### config.mk
export PLATFORM = ihp-sg13g2
export DESIGN_NAME = vga_sync_receiver
export DESIGN_NICKNAME = d
export VERILOG_FILES = /design/src/rtl/vga_sync_receiver.sv
export SDC_FILE = /design/constraint.sdc
export NUM_CORES = 1
export LEC_CHECK = 0
export BUFFER_PORTS_ARGS = -buffer_cell sg13g2_buf_2
export CAP_MARGIN = 20
export CORE_MARGIN = 35
export CORE_UTILIZATION = 31
export DETAILED_ROUTE_END_ITERATION = 10
export HOLD_SLACK_MARGIN = 0.05
export SYNTH_ARGS = -nofsm -noshare
export SYNTH_HDL_FRONTEND = slang
export SYNTH_SLANG_ARGS = --single-unit
export TNS_END_PERCENT = 20
### constraint.sdc
create_clock -name clk_i -period 2.05 [get_ports clk_i]
set_input_delay 0 -clock clk_i [delete_from_list [all_inputs] [get_ports clk_i]]
set_output_delay 0 -clock clk_i [all_outputs]
set_load 0.03 [all_outputs]
### src/rtl/vga_sync_receiver.sv
// VGA sync receiver: locks to hsync/vsync timing, regenerates pixel coordinates
// and the visible flag, and flags any sync edge that deviates from nominal timing.
// Optional error statistics counter enabled by defining VGA_RX_STATS_EN.
module vga_sync_receiver #(
    parameter int unsigned H_VISIBLE   = 640,
    parameter int unsigned H_FRONT     = 16,
    parameter int unsigned H_SYNC      = 96,
    parameter int unsigned H_BACK      = 48,
    parameter int unsigned V_VISIBLE   = 480,
    parameter int unsigned V_FRONT     = 10,
    parameter int unsigned V_SYNC      = 2,
    parameter int unsigned V_BACK      = 33,
    parameter int unsigned LOCK_FRAMES = 2
) (
    input  logic       clk_i,
    input  logic       rst_ni,
    input  logic       hsync_i,
    input  logic       vsync_i,
    output logic       locked_o,
    output logic       visible_o,
    output logic [9:0] position_x_o,
    output logic [9:0] position_y_o,
    output logic       err_o
`ifdef VGA_RX_STATS_EN
    ,
    output logic [7:0] err_count_o
`endif
);

    localparam int unsigned H_TOTAL = H_VISIBLE + H_FRONT + H_SYNC + H_BACK;
    localparam int unsigned V_TOTAL = V_VISIBLE + V_FRONT + V_SYNC + V_BACK;

    localparam logic [9:0] H_LAST = 10'(H_TOTAL - 1);
    localparam logic [9:0] V_LAST = 10'(V_TOTAL - 1);
    localparam logic [9:0] HS_X   = 10'(H_VISIBLE + H_FRONT);
    localparam logic [9:0] HE_X   = 10'(H_VISIBLE + H_FRONT + H_SYNC);
    localparam logic [9:0] VS_Y   = 10'(V_VISIBLE + V_FRONT);
    localparam logic [9:0] VE_Y   = 10'(V_VISIBLE + V_FRONT + V_SYNC);
    localparam logic [9:0] H_VIS  = 10'(H_VISIBLE);
    localparam logic [9:0] V_VIS  = 10'(V_VISIBLE);
    localparam logic [3:0] LOCK_N = 4'(LOCK_FRAMES);

    typedef enum logic [1:0] {StSearch, StAcquire, StLocked} state_e;

    state_e     state_q, state_d;
    logic       hs_q, hs_qq, vs_q, vs_qq;
    logic [9:0] x_q, x_d, y_q, y_d;
    logic [9:0] x_next, y_next;
    logic [3:0] good_q, good_d;
    logic       err_q, err_d;
    logic       hs_fall, hs_rise, vs_fall, vs_rise;
    logic       violation;

    // Input registers, counters and FSM state.
    always_ff @(posedge clk_i) begin
        if (!rst_ni) begin
            hs_q    <= 1'b1;
            hs_qq   <= 1'b1;
            vs_q    <= 1'b1;
            vs_qq   <= 1'b1;
            state_q <= StSearch;
            x_q     <= '0;
            y_q     <= '0;
            good_q  <= '0;
            err_q   <= 1'b0;
        end else begin
            hs_q    <= hsync_i;
            hs_qq   <= hs_q;
            vs_q    <= vsync_i;
            vs_qq   <= vs_q;
            state_q <= state_d;
            x_q     <= x_d;
            y_q     <= y_d;
            good_q  <= good_d;
            err_q   <= err_d;
        end
    end

    // Edge detection, counter advance and timing check for the sample in hs_q/vs_q.
    always_comb begin
        hs_fall = hs_qq & ~hs_q;
        hs_rise = ~hs_qq & hs_q;
        vs_fall = vs_qq & ~vs_q;
        vs_rise = ~vs_qq & vs_q;

        x_next = (x_q == H_LAST) ? 10'd0 : x_q + 10'd1;
        y_next = y_q;
        if (x_q == H_LAST) begin
            y_next = (y_q == V_LAST) ? 10'd0 : y_q + 10'd1;
        end

        // Every edge must occur exactly where expected and nowhere else.
        violation = (hs_fall != (x_q == HS_X))
                  | (hs_rise != (x_q == HE_X))
                  | (vs_fall != ((x_q == 10'd0) && (y_q == VS_Y)))
                  | (vs_rise != ((x_q == 10'd0) && (y_q == VE_Y)));
    end

    // Next-state logic for the lock FSM.
    always_comb begin
        state_d = state_q;
        x_d     = x_q;
        y_d     = y_q;
        good_d  = good_q;
        err_d   = 1'b0;
        unique case (state_q)
            StSearch: begin
                x_d    = '0;
                y_d    = '0;
                good_d = '0;
                if (vs_fall) begin
                    // This sample is pixel (0, VS); continue counting from (1, VS).
                    x_d     = 10'd1;
                    y_d     = VS_Y;
                    state_d = StAcquire;
                end
            end
            StAcquire, StLocked: begin
                x_d = x_next;
                y_d = y_next;
                if (violation) begin
                    err_d   = 1'b1;
                    state_d = StSearch;
                    x_d     = '0;
                    y_d     = '0;
                    good_d  = '0;
                end else if (state_q == StAcquire && vs_fall) begin
                    good_d = good_q + 4'd1;
                    if (good_q + 4'd1 == LOCK_N) begin
                        state_d = StLocked;
                    end
                end
            end
            default: state_d = StSearch;
        endcase
    end

    // Outputs are only meaningful while locked.
    always_comb begin
        locked_o     = (state_q == StLocked);
        visible_o    = locked_o && (x_q < H_VIS) && (y_q < V_VIS);
        position_x_o = locked_o ? x_q : 10'd0;
        position_y_o = locked_o ? y_q : 10'd0;
        err_o        = err_q;
    end

`ifdef VGA_RX_STATS_EN
    logic [7:0] err_cnt_q;

    // Saturating count of emitted err_o pulses; survives relock.
    always_ff @(posedge clk_i) begin
        if (!rst_ni) begin
            err_cnt_q <= '0;
        end else if (err_q && (err_cnt_q != 8'hFF)) begin
            err_cnt_q <= err_cnt_q + 8'd1;
        end
    end

    assign err_count_o = err_cnt_q;
`endif

endmodule

==> results_dict.tcl, run 1 <==
set metrics [dict create \
    status "completed" \
    maxSlewHeadroom_pct 86.0 \
    pwr_density_cell_nw_per_um2 274 \
    rows 28 \
    min-delay-start "hs_q$_SDFF_PN1_" \
    drv_fanout 0 \
    dp_hpwl_mm 6.62 \
    synth_top_area_cell "dfrbpq_1" \
    cts.sinks 31 \
    synth.distinct_cells 31 \
    grt_pass1_vias 2015 \
    grt_antenna_before_repair 0 \
    drt-total-wl_mm 8.36 \
    grt_overflow_total 0 \
    gp_congestion 0.489 \
    syn-mean-instance-area_um2 13.8 \
    critPathSlowestCell "dfrbpq_1" \
    ant_nets 0 \
    hold_class "reg -> reg" \
    setup_tns_ns 0 \
    fin_nets 350 \
    ys_ff_latch 31 \
    min_period_ns 1.76 \
    dr.pass1.iters 4 \
    cts_inserted_buffers 9 \
    synth_comb_area_leader "simple AND/OR/NAND/NOR gates" \
    cts_root_buf "buf_4" \
    regToRegEndpoint "y_q[5]$_SDFFE_PN0P_" \
    ios 27 \
    tritoncts "built" \
    r2r_start "x_q[0]$_SDFFE_PN0P_" \
    cts.clk_slew.worst_paths_ns 0.04 \
    critPathTopFamily "simple AND/OR/NAND/NOR gates" \
    fillers 778 \
    final_cell_mix "dfrbpq_1, tiehi, nor2_1" \
    p_sw_mw 0.200 \
    clk_path_buf_depth 2 \
    top_usage_layer "Metal2" \
    rsz0062_at_grt "no" \
    slowest_delay_ns 0.24 \
    yosysWarningCount 1 \
    crit_path_start_kind "register" \
    grtUsagemetal3_pct 5.82 \
    hold_path_depth 1 \
    p_int_mw 1.01 \
    synth_flop_cell "dfrbpq_1" \
    core_um2 11600 \
    synthSimpleGateAreaFrac_pct 40.4 \
    synthToLayoutAreaGrowth_pct 18.1 \
    route.vias.total 2023 \
    use_metal2_pct 8.94 \
    use_metal4_pct 0 \
    clkPwrFrac_pct 25.5 \
    required_ns 2.17 \
    share_seq_of_total_power_pct 68.5 \
    grt_pass1_wl_mm 12.9 \
    path_class "reg -> reg" \
    worstPathArrival_ns 1.87 \
    grt_max_degree 9 \
    vias_per_cell 5.86 \
    synth.top_cells.by_area "dfrbpq_1, nor2_1, and2_1" \
    syn_inst 270 \
    drt_iter0_drc 112 \
    hold_end "hs_qq$_SDFF_PN1_" \
    p_comb_share_pct 6.0 \
    p_total_mw 1.21 \
    drc 0 \
    fmax_ghz 0.570 \
    rrSetupSlack_ns 0.29 \
    yosysSeqAreaShare_pct 40.6 \
    worstPathCellList "nor4_2, nand4_1, o21ai_1, a221oi_1, nor3_2, buf_1, a21o_1, and3_1" \
    die_y_um 180 \
    swShare_pct 16.5 \
    cap_violations 0 \
    clock_latency_ns 0.23 \
    power.leakage_nw 456 \
    end_kind "register" \
    synth_xor_area_share_pct 1.94 \
    start_util_pct 32.3 \
    reg2regPathDepth 8 \
    die_w_um 180 \
    synth.mux.area_fraction_pct 0 \
    routedWlPerCell_um 24.2 \
    mappedNetlistArea_um2 3740 \
    synth-compound-area-share_pct 12.9 \
    n_antenna_cell 0 \
    vdd.ir_drop.worst_mv 2.07 \
    htreeDepth 3 \
    min_period_over_period_pct 85.7 \
    tightest_slew_ns 0.351 \
    cp_max_fo 8 \
    die_area_um2 32300 \
    worst-path-buf-inv 1 \
    yosysTopAreaCellShare_pct 40.6 \
    drive_gt1_share_pct 11.9 \
    finalSetupViolCount 0 \
    slew_violations 0 \
    portBuffers 26 \
    finClkSkew_ns 0.00447 \
    tap_cells 0 \
    finalHoldViolCount 0 \
    grt_usage_pct 3.61 \
]
## registers in the layout (all words and copies together), names as in the netlist
signal / cells
vs_q: 1
hs_q: 1
y_q: 10
x_q: 10
vs_qq: 1
state_q: 2
good_q: 4
err_o: 1
hs_qq: 1
## metal layers
metal	vias up	routed length, um
Metal2	894	4420
Metal1	1084	-
Metal5	-	0
Metal3	45	3700
Metal4	0	242
## worst max-delay path by stage
stage	from	cells past startpoint	endpoint
after global placement	x_q[0]$_SDFFE_PN0P_	8	y_q[5]$_SDFFE_PN0P_
final	x_q[0]$_SDFFE_PN0P_	8	y_q[5]$_SDFFE_PN0P_
after CTS	x_q[0]$_SDFFE_PN0P_	8	y_q[5]$_SDFFE_PN0P_
after floorplan	x_q[0]$_SDFFE_PN0P_	7	y_q[5]$_SDFFE_PN0P_
after detailed placement	x_q[0]$_SDFFE_PN0P_	8	y_q[5]$_SDFFE_PN0P_
after global routing	x_q[0]$_SDFFE_PN0P_	8	y_q[8]$_SDFFE_PN0P_
## cell usage after synthesis (3+ instances only)
cell type / n
inv_1: 12
nand3_1: 10
xnor2_1: 3
a21o_1: 4
or2_1: 4
nor2b_1: 11
nand3b_1: 5
or2_2: 3
nor3_1: 10
nand2b_1: 15
o21ai_1: 15
nand4_1: 12
a221oi_1: 4
dfrbpq_1: 31
a21oi_1: 20
nor2_1: 28
nand2_1: 22
nor4_1: 6
or4_1: 3
a22oi_1: 5
and2_1: 21
buf_2: 3
and3_1: 6
buf_1: 8
## kinds of logic (layout without fill, tap and decap cells)
kind of cell / after synthesis / count (layout)
XOR/XNOR: 5 / 5
AO/OA/AOI/OAI: 48 / 48
buffers and inverters: 23 / 68
other: 1 / 31
flip-flops: 31 / 31
AND/OR/NAND/NOR: 162 / 162
## what timing repair did
item	CTS	global route
hold buffers	3	0
endpoints found under the setup margin	0	0
resized for setup	0	0
setup buffers	0	0
endpoints found under the hold margin	3	0
## cell type report
cell class	count	area, um^2	share of cell area, %
clock buffers	9	131	2.96
clock inverters	1	5.44	0.123
inverters	12	65.3	1.48
multi-input cells	215	2060	46.7
flip-flops and latches	31	1520	34.4
tie cells	31	225	5.09
repair buffers	46	408	9.24
## per-stage QoR
stage	area (um^2)	hold WS [ns]	std cells	util [%]	setup WS (ns)
CTS	4420	0.293	345	38.1	0.325
global placement	4230	0.160	332	36.5	0.387
finish	4420	0.295	345	38.1	0.294
floorplan	3960	0.0968	300	-	0.609
global route	4420	0.295	345	38.1	0.184
detailed placement	4230	0.167	332	36.5	0.346
## power by group through the flow
stage,Sequential (mW),Clock (mW),Combinational (mW)
2_1_floorplan,0.835,0,0.0509
3_3_place_gp,0.837,0,0.0661
3_5_place_dp,0.837,0,0.0676
4_1_cts,0.828,0.319,0.0713
5_1_grt,0.829,0.347,0.0812
6_report,0.829,0.309,0.0725
Note: power is estimated with default switching activity, not from simulation.
==> inputs of run 2 (changes only) <==
==> constraint.sdc (replaced) <==
create_clock -name clk_i -period 2.05 [get_ports clk_i]
set_input_delay 0.3075 -clock clk_i [delete_from_list [all_inputs] [get_ports clk_i]]
set_output_delay 0.3075 -clock clk_i [all_outputs]
set_load 0.03 [all_outputs]
==> results_dict.tcl, run 2 (same netlist as run 1, synthesis figures left out) <==
set metrics [dict create \
    status "completed" \
    clock_latency_ns 0.22 \
    rsz0062_at_grt "no" \
    final_cell_mix "dfrbpq_1, tiehi, nor2_1" \
    cts_root_buf "buf_4" \
    slowest_delay_ns 0.24 \
    routedWlPerCell_um 24.1 \
    setup_tns_ns 0 \
    design_area_um2 4370 \
    cts.clk_slew.worst_paths_ns 0.04 \
    cts_hold_buf 0 \
    finalSetupViolCount 0 \
    path_class "reg -> reg" \
    gp_congestion 0.491 \
    grt_pass1_vias 2104 \
    hold_ws_ns 0.243 \
    drv_fanout 0 \
    min_period_over_period_pct 85.7 \
    worstPathArrival_ns 1.87 \
    die_y_um 180 \
    synthToLayoutAreaGrowth_pct 16.8 \
    hold_class "in -> reg" \
    required_ns 2.16 \
    vdd.ir_drop.worst_mv 3.99 \
    cts_resized 0 \
    rows 28 \
    maxSlewHeadroom_pct 86.6 \
    portBuffers 26 \
    cp_max_fo 8 \
    dp_hpwl_mm 6.62 \
    fillers 772 \
    clk_path_buf_depth 2 \
    finClkSkew_ns 0.00525 \
    end_kind "register" \
    pwr_density_cell_nw_per_um2 275 \
    die_area_um2 32300 \
    grt_usage_pct 3.61 \
    drt_iter0_drc 156 \
    start_util_pct 32.3 \
    cts_inserted_buffers 9 \
    ant_nets 0 \
    tightest_slew_ns 0.336 \
    core_um2 11600 \
    place_area_um2 4230 \
    fin_nets 347 \
    tritoncts "built" \
    slew_violations 0 \
    worstPathCellList "nor4_2, nand4_1, o21ai_1, a221oi_1, nor3_2, buf_1, a21o_1, and3_1" \
    finalHoldViolCount 0 \
    crit_path_start_kind "register" \
    cap_violations 0 \
    tap_cells 0 \
    top_regs "x_q (10), y_q (10), good_q (4)" \
    drt-total-wl_mm 8.25 \
    htreeDepth 3 \
    die_w_um 180 \
    dr.pass1.iters 4 \
    critPathSlowestCell "dfrbpq_1" \
    vias_per_cell 6.04 \
    ios 27 \
    drive_gt1_share_pct 12.0 \
    grt_antenna_before_repair 0 \
    grt_max_degree 9 \
    cts.sinks 31 \
    cts_setup_buffers 0 \
    route.vias.total 2066 \
    n_antenna_cell 0 \
    power.leakage_nw 461 \
    drc 0 \
    fmax_ghz 0.569 \
    grt_overflow_total 0 \
    min_period_ns 1.76 \
    grt_pass1_wl_mm 13.0 \
]
## run 2: critical path, delay by kind of cell (launching register included)
| family | cells | cell delay (ns) |
|---|---|---|
| compound gates | 3 | 0.55 |
| simple gates | 4 | 0.66 |
| buf+inv | 1 | 0.20 |
| flops | 1 | 0.24 |
## run 2: final timing paths
kind                       startpoint                  end  slack [ns]  depth (start not counted)
hold / removal                hsync_i      hs_q$_SDFF_PN1_        0.24                          2
setup / recovery  x_q[0]$_SDFFE_PN0P_  y_q[5]$_SDFFE_PN0P_        0.29                          8
hold reg to reg       hs_q$_SDFF_PN1_     hs_qq$_SDFF_PN1_        0.29                          1
setup reg to reg  x_q[0]$_SDFFE_PN0P_  y_q[5]$_SDFFE_PN0P_        0.29                          8
## run 2: stage by stage
step	instances	setup WS, ns	util [%]	power [mW]
floorplan	300	0.609	-	0.886
global placement	332	0.395	36.5	0.903
detailed placement	332	0.343	36.5	0.904
CTS	342	0.245	37.7	1.21
global route	342	0.116	37.7	1.25
finish	342	0.294	37.7	1.20
## run 2: layout make-up
cell class | count | area, um^2 | area share [%]
Clock buffer | 9 | 131 | 2.99
Timing Repair Buffer | 43 | 359 | 8.23
Tie cell | 31 | 225 | 5.15
Sequential cell | 31 | 1520 | 34.8
Inverter | 12 | 65.3 | 1.50
Multi-Input combinational cell | 215 | 2060 | 47.2
Clock inverter | 1 | 5.44 | 0.125
## run 2: metal layers
layer	wire, um	share of wire, %	GRT usage [%]
Metal5	31	0.38	0
Metal4	346	4.2	0.250
Metal3	3740	45	6.31
Metal2	4130	50	8.05
## run 2: report_power, final
group          internal [mW]  switching [mW]
clock network          0.162           0.143
registers              0.821         0.00694
logic                 0.0241          0.0437
total                   1.01           0.194
==> inputs of run 3 (changes only) <==
ABC_AREA = 1   (was not set)
==> results_dict.tcl, run 3 <==
set metrics [dict create \
    crit_path_start_kind "register" \
    fmax_ghz 0.593 \
    clkPwrFrac_pct 24.0 \
    grt_max_degree 9 \
    syn_inst 287 \
    yosysWarningCount 1 \
    drive_gt1_share_pct 18.4 \
    setup_tns_ns 0 \
    wl_metal2_mm 3.67 \
    share_seq_of_total_power_pct 66.0 \
    die_area_um2 32200 \
    cts.sinks 31 \
    maxSlewHeadroom_pct 88.8 \
    tritoncts "built" \
    n_antenna_cell 0 \
    power.leakage_nw 460 \
    finClkSkew_ns 0.00955 \
    end_kind "register" \
    drt-total-wl_mm 7.49 \
    vias_per_cell 5.21 \
    hold_class "in -> reg" \
    cap_violations 0 \
    reg2regPathDepth 11 \
    p_int_mw 1.05 \
    fin_nets 358 \
    gp_congestion 0.504 \
    swShare_pct 19.6 \
    start_util_pct 32.1 \
    regToRegEndpoint "y_q[4]$_SDFFE_PN0P_" \
    synthToLayoutAreaGrowth_pct 15.5 \
    finalHoldViolCount 0 \
    mappedNetlistArea_um2 3710 \
    rsz0062_at_grt "no" \
    syn-mean-instance-area_um2 12.9 \
    slew_violations 0 \
    cts_setup_buffers 0 \
    cts.clk_slew.worst_paths_ns 0.04 \
    multiInputGateArea_um2 1920 \
    cts_hold_buf 0 \
    r2r_start "y_q[9]$_SDFFE_PN0P_" \
    core_um2 11500 \
    drt_iter0_drc 51 \
    drc 0 \
    clk_path_buf_depth 2 \
    route.vias.total 1838 \
    dp_cells 343 \
    htreeDepth 3 \
    worstPathArrival_ns 1.79 \
    path_class "reg -> reg" \
    rows 28 \
    grt_pass1_wl_mm 11.3 \
    dr.pass1.iters 4 \
    grt_antenna_before_repair 0 \
    routedWlPerCell_um 21.2 \
    synth.distinct_cells 27 \
    tightest_slew_ns 0.281 \
    metal4WireLength_um 139 \
    drv_fanout 0 \
    vdd.ir_drop.worst_mv 3.13 \
    worst_slack_ns 0.363 \
    hold_end "vs_q$_SDFF_PN1_" \
    portBuffers 26 \
    cts_inserted_buffers 9 \
    min_period_over_period_pct 82.3 \
    rrSetupSlack_ns 0.36 \
    synth_commonest_cells "nor2_1, nand2_1, dfrbpq_1" \
    min-delay-start "vsync_i" \
    die_y_um 179 \
    finalSetupViolCount 0 \
    ant_nets 0 \
    yosysSeqAreaShare_pct 41.0 \
    grt_overflow_total 0 \
    yosysTopAreaCellShare_pct 41.0 \
    grt_pass1_vias 1910 \
    final_cell_mix "nor2_1, nand2_1, dfrbpq_1, tiehi, inv_1" \
    fillers 787 \
    dp_hpwl_mm 6.10 \
    cts_root_buf "buf_4" \
    p_total_mw 1.31 \
    top_regs "x_q (10), y_q (10), good_q (4)" \
    cts_resized 0 \
    hold_ws_ns 0.240 \
    post-synth-top-count-cell "nor2_1" \
    cp_max_fo 7 \
    p_sw_mw 0.257 \
    p_comb_share_pct 10.0 \
    hold_path_depth 2 \
    fin_cells 353 \
    dr_wl_metal3_mm 3.68 \
    place_ws_ns 0.413 \
    required_ns 2.15 \
    ys_ff_latch 31 \
    synth.top_cells.by_area "dfrbpq_1, nor2_1, nand2_1" \
    die_w_um 179 \
    status "completed" \
    tap_cells 0 \
    grt_usage_pct 3.21 \
    mostFrequentLayoutCell "nor2_1" \
    synth_flop_cell "dfrbpq_1" \
    clock_latency_ns 0.23 \
    ios 27 \
    seqCellArea_um2 1520 \
    pwr_density_cell_nw_per_um2 306 \
    synth_top_area_cell "dfrbpq_1" \
    min_period_ns 1.69 \
]
[run 3: power groups by stage]
stage                     Combinational (mW)  Clock, mW  Sequential, mW
final                                  0.131      0.315           0.864
after global routing                   0.149      0.351           0.865
after CTS                              0.131      0.325           0.863
after detailed placement               0.130          0           0.873
after global placement                 0.128          0           0.872
after floorplan                        0.103          0           0.869
[run 3: critical path, cell delays in order, from the launching register on]
cell and delay [ns]:
dfrbpq_1 0.23, inv_4 0.05, nor2b_2 0.11, nand2_2 0.08, nor2_2 0.08, nand3b_1 0.12
xnor2_1 0.15, nand3_1 0.29, nand2_2 0.16, nand2_2 0.11, nand2_1 0.06, nor2b_2 0.10
[run 3: worst max-delay path by stage]
stage / from / to / slack, ns
2_1_floorplan: state_q[1]$_SDFFE_PN0P_ / good_q[2]$_SDFFE_PN0P_ / 0.76
3_3_place_gp: y_q[9]$_SDFFE_PN0P_ / y_q[9]$_SDFFE_PN0P_ / 0.47
3_5_place_dp: y_q[9]$_SDFFE_PN0P_ / y_q[4]$_SDFFE_PN0P_ / 0.41
4_1_cts: y_q[9]$_SDFFE_PN0P_ / y_q[4]$_SDFFE_PN0P_ / 0.39
5_1_grt: y_q[9]$_SDFFE_PN0P_ / y_q[4]$_SDFFE_PN0P_ / 0.25
6_report: y_q[9]$_SDFFE_PN0P_ / y_q[4]$_SDFFE_PN0P_ / 0.36
[run 3: per-stage QoR]
stage	area, um^2	utilization, %
6_report	4280	37.1
5_1_grt	4280	37.1
4_1_cts	4280	37.1
3_5_place_dp	4140	35.9
3_3_place_gp	4140	35.9
2_1_floorplan	3920	-
[run 3: cells by family after synthesis]
group	share of synthesized area (%)
xor+xnor	5.48
compound gates	3.82
other cells	0.196
simple gates	42.4
flops	41.0
buf+inv	7.10
[run 3: final cells by class]
cell class | instances | share of cell area, %
clock buffers | 9 | 3.05
tie cells | 31 | 5.26
multi-input cells | 215 | 44.8
inverters | 33 | 4.58
clock inverters | 1 | 0.127
flip-flops and latches | 31 | 35.5
repair buffers | 33 | 6.70
[run 3: layer usage]
layer / global-route usage (%) / vias up / share of wire [%]
Metal3: 6.06 / 26 / 49
Metal2: 6.84 / 792 / 49
Metal1: - / 1020 / -
Metal5: 0 / - / 0
Metal4: 0 / 0 / 1.9
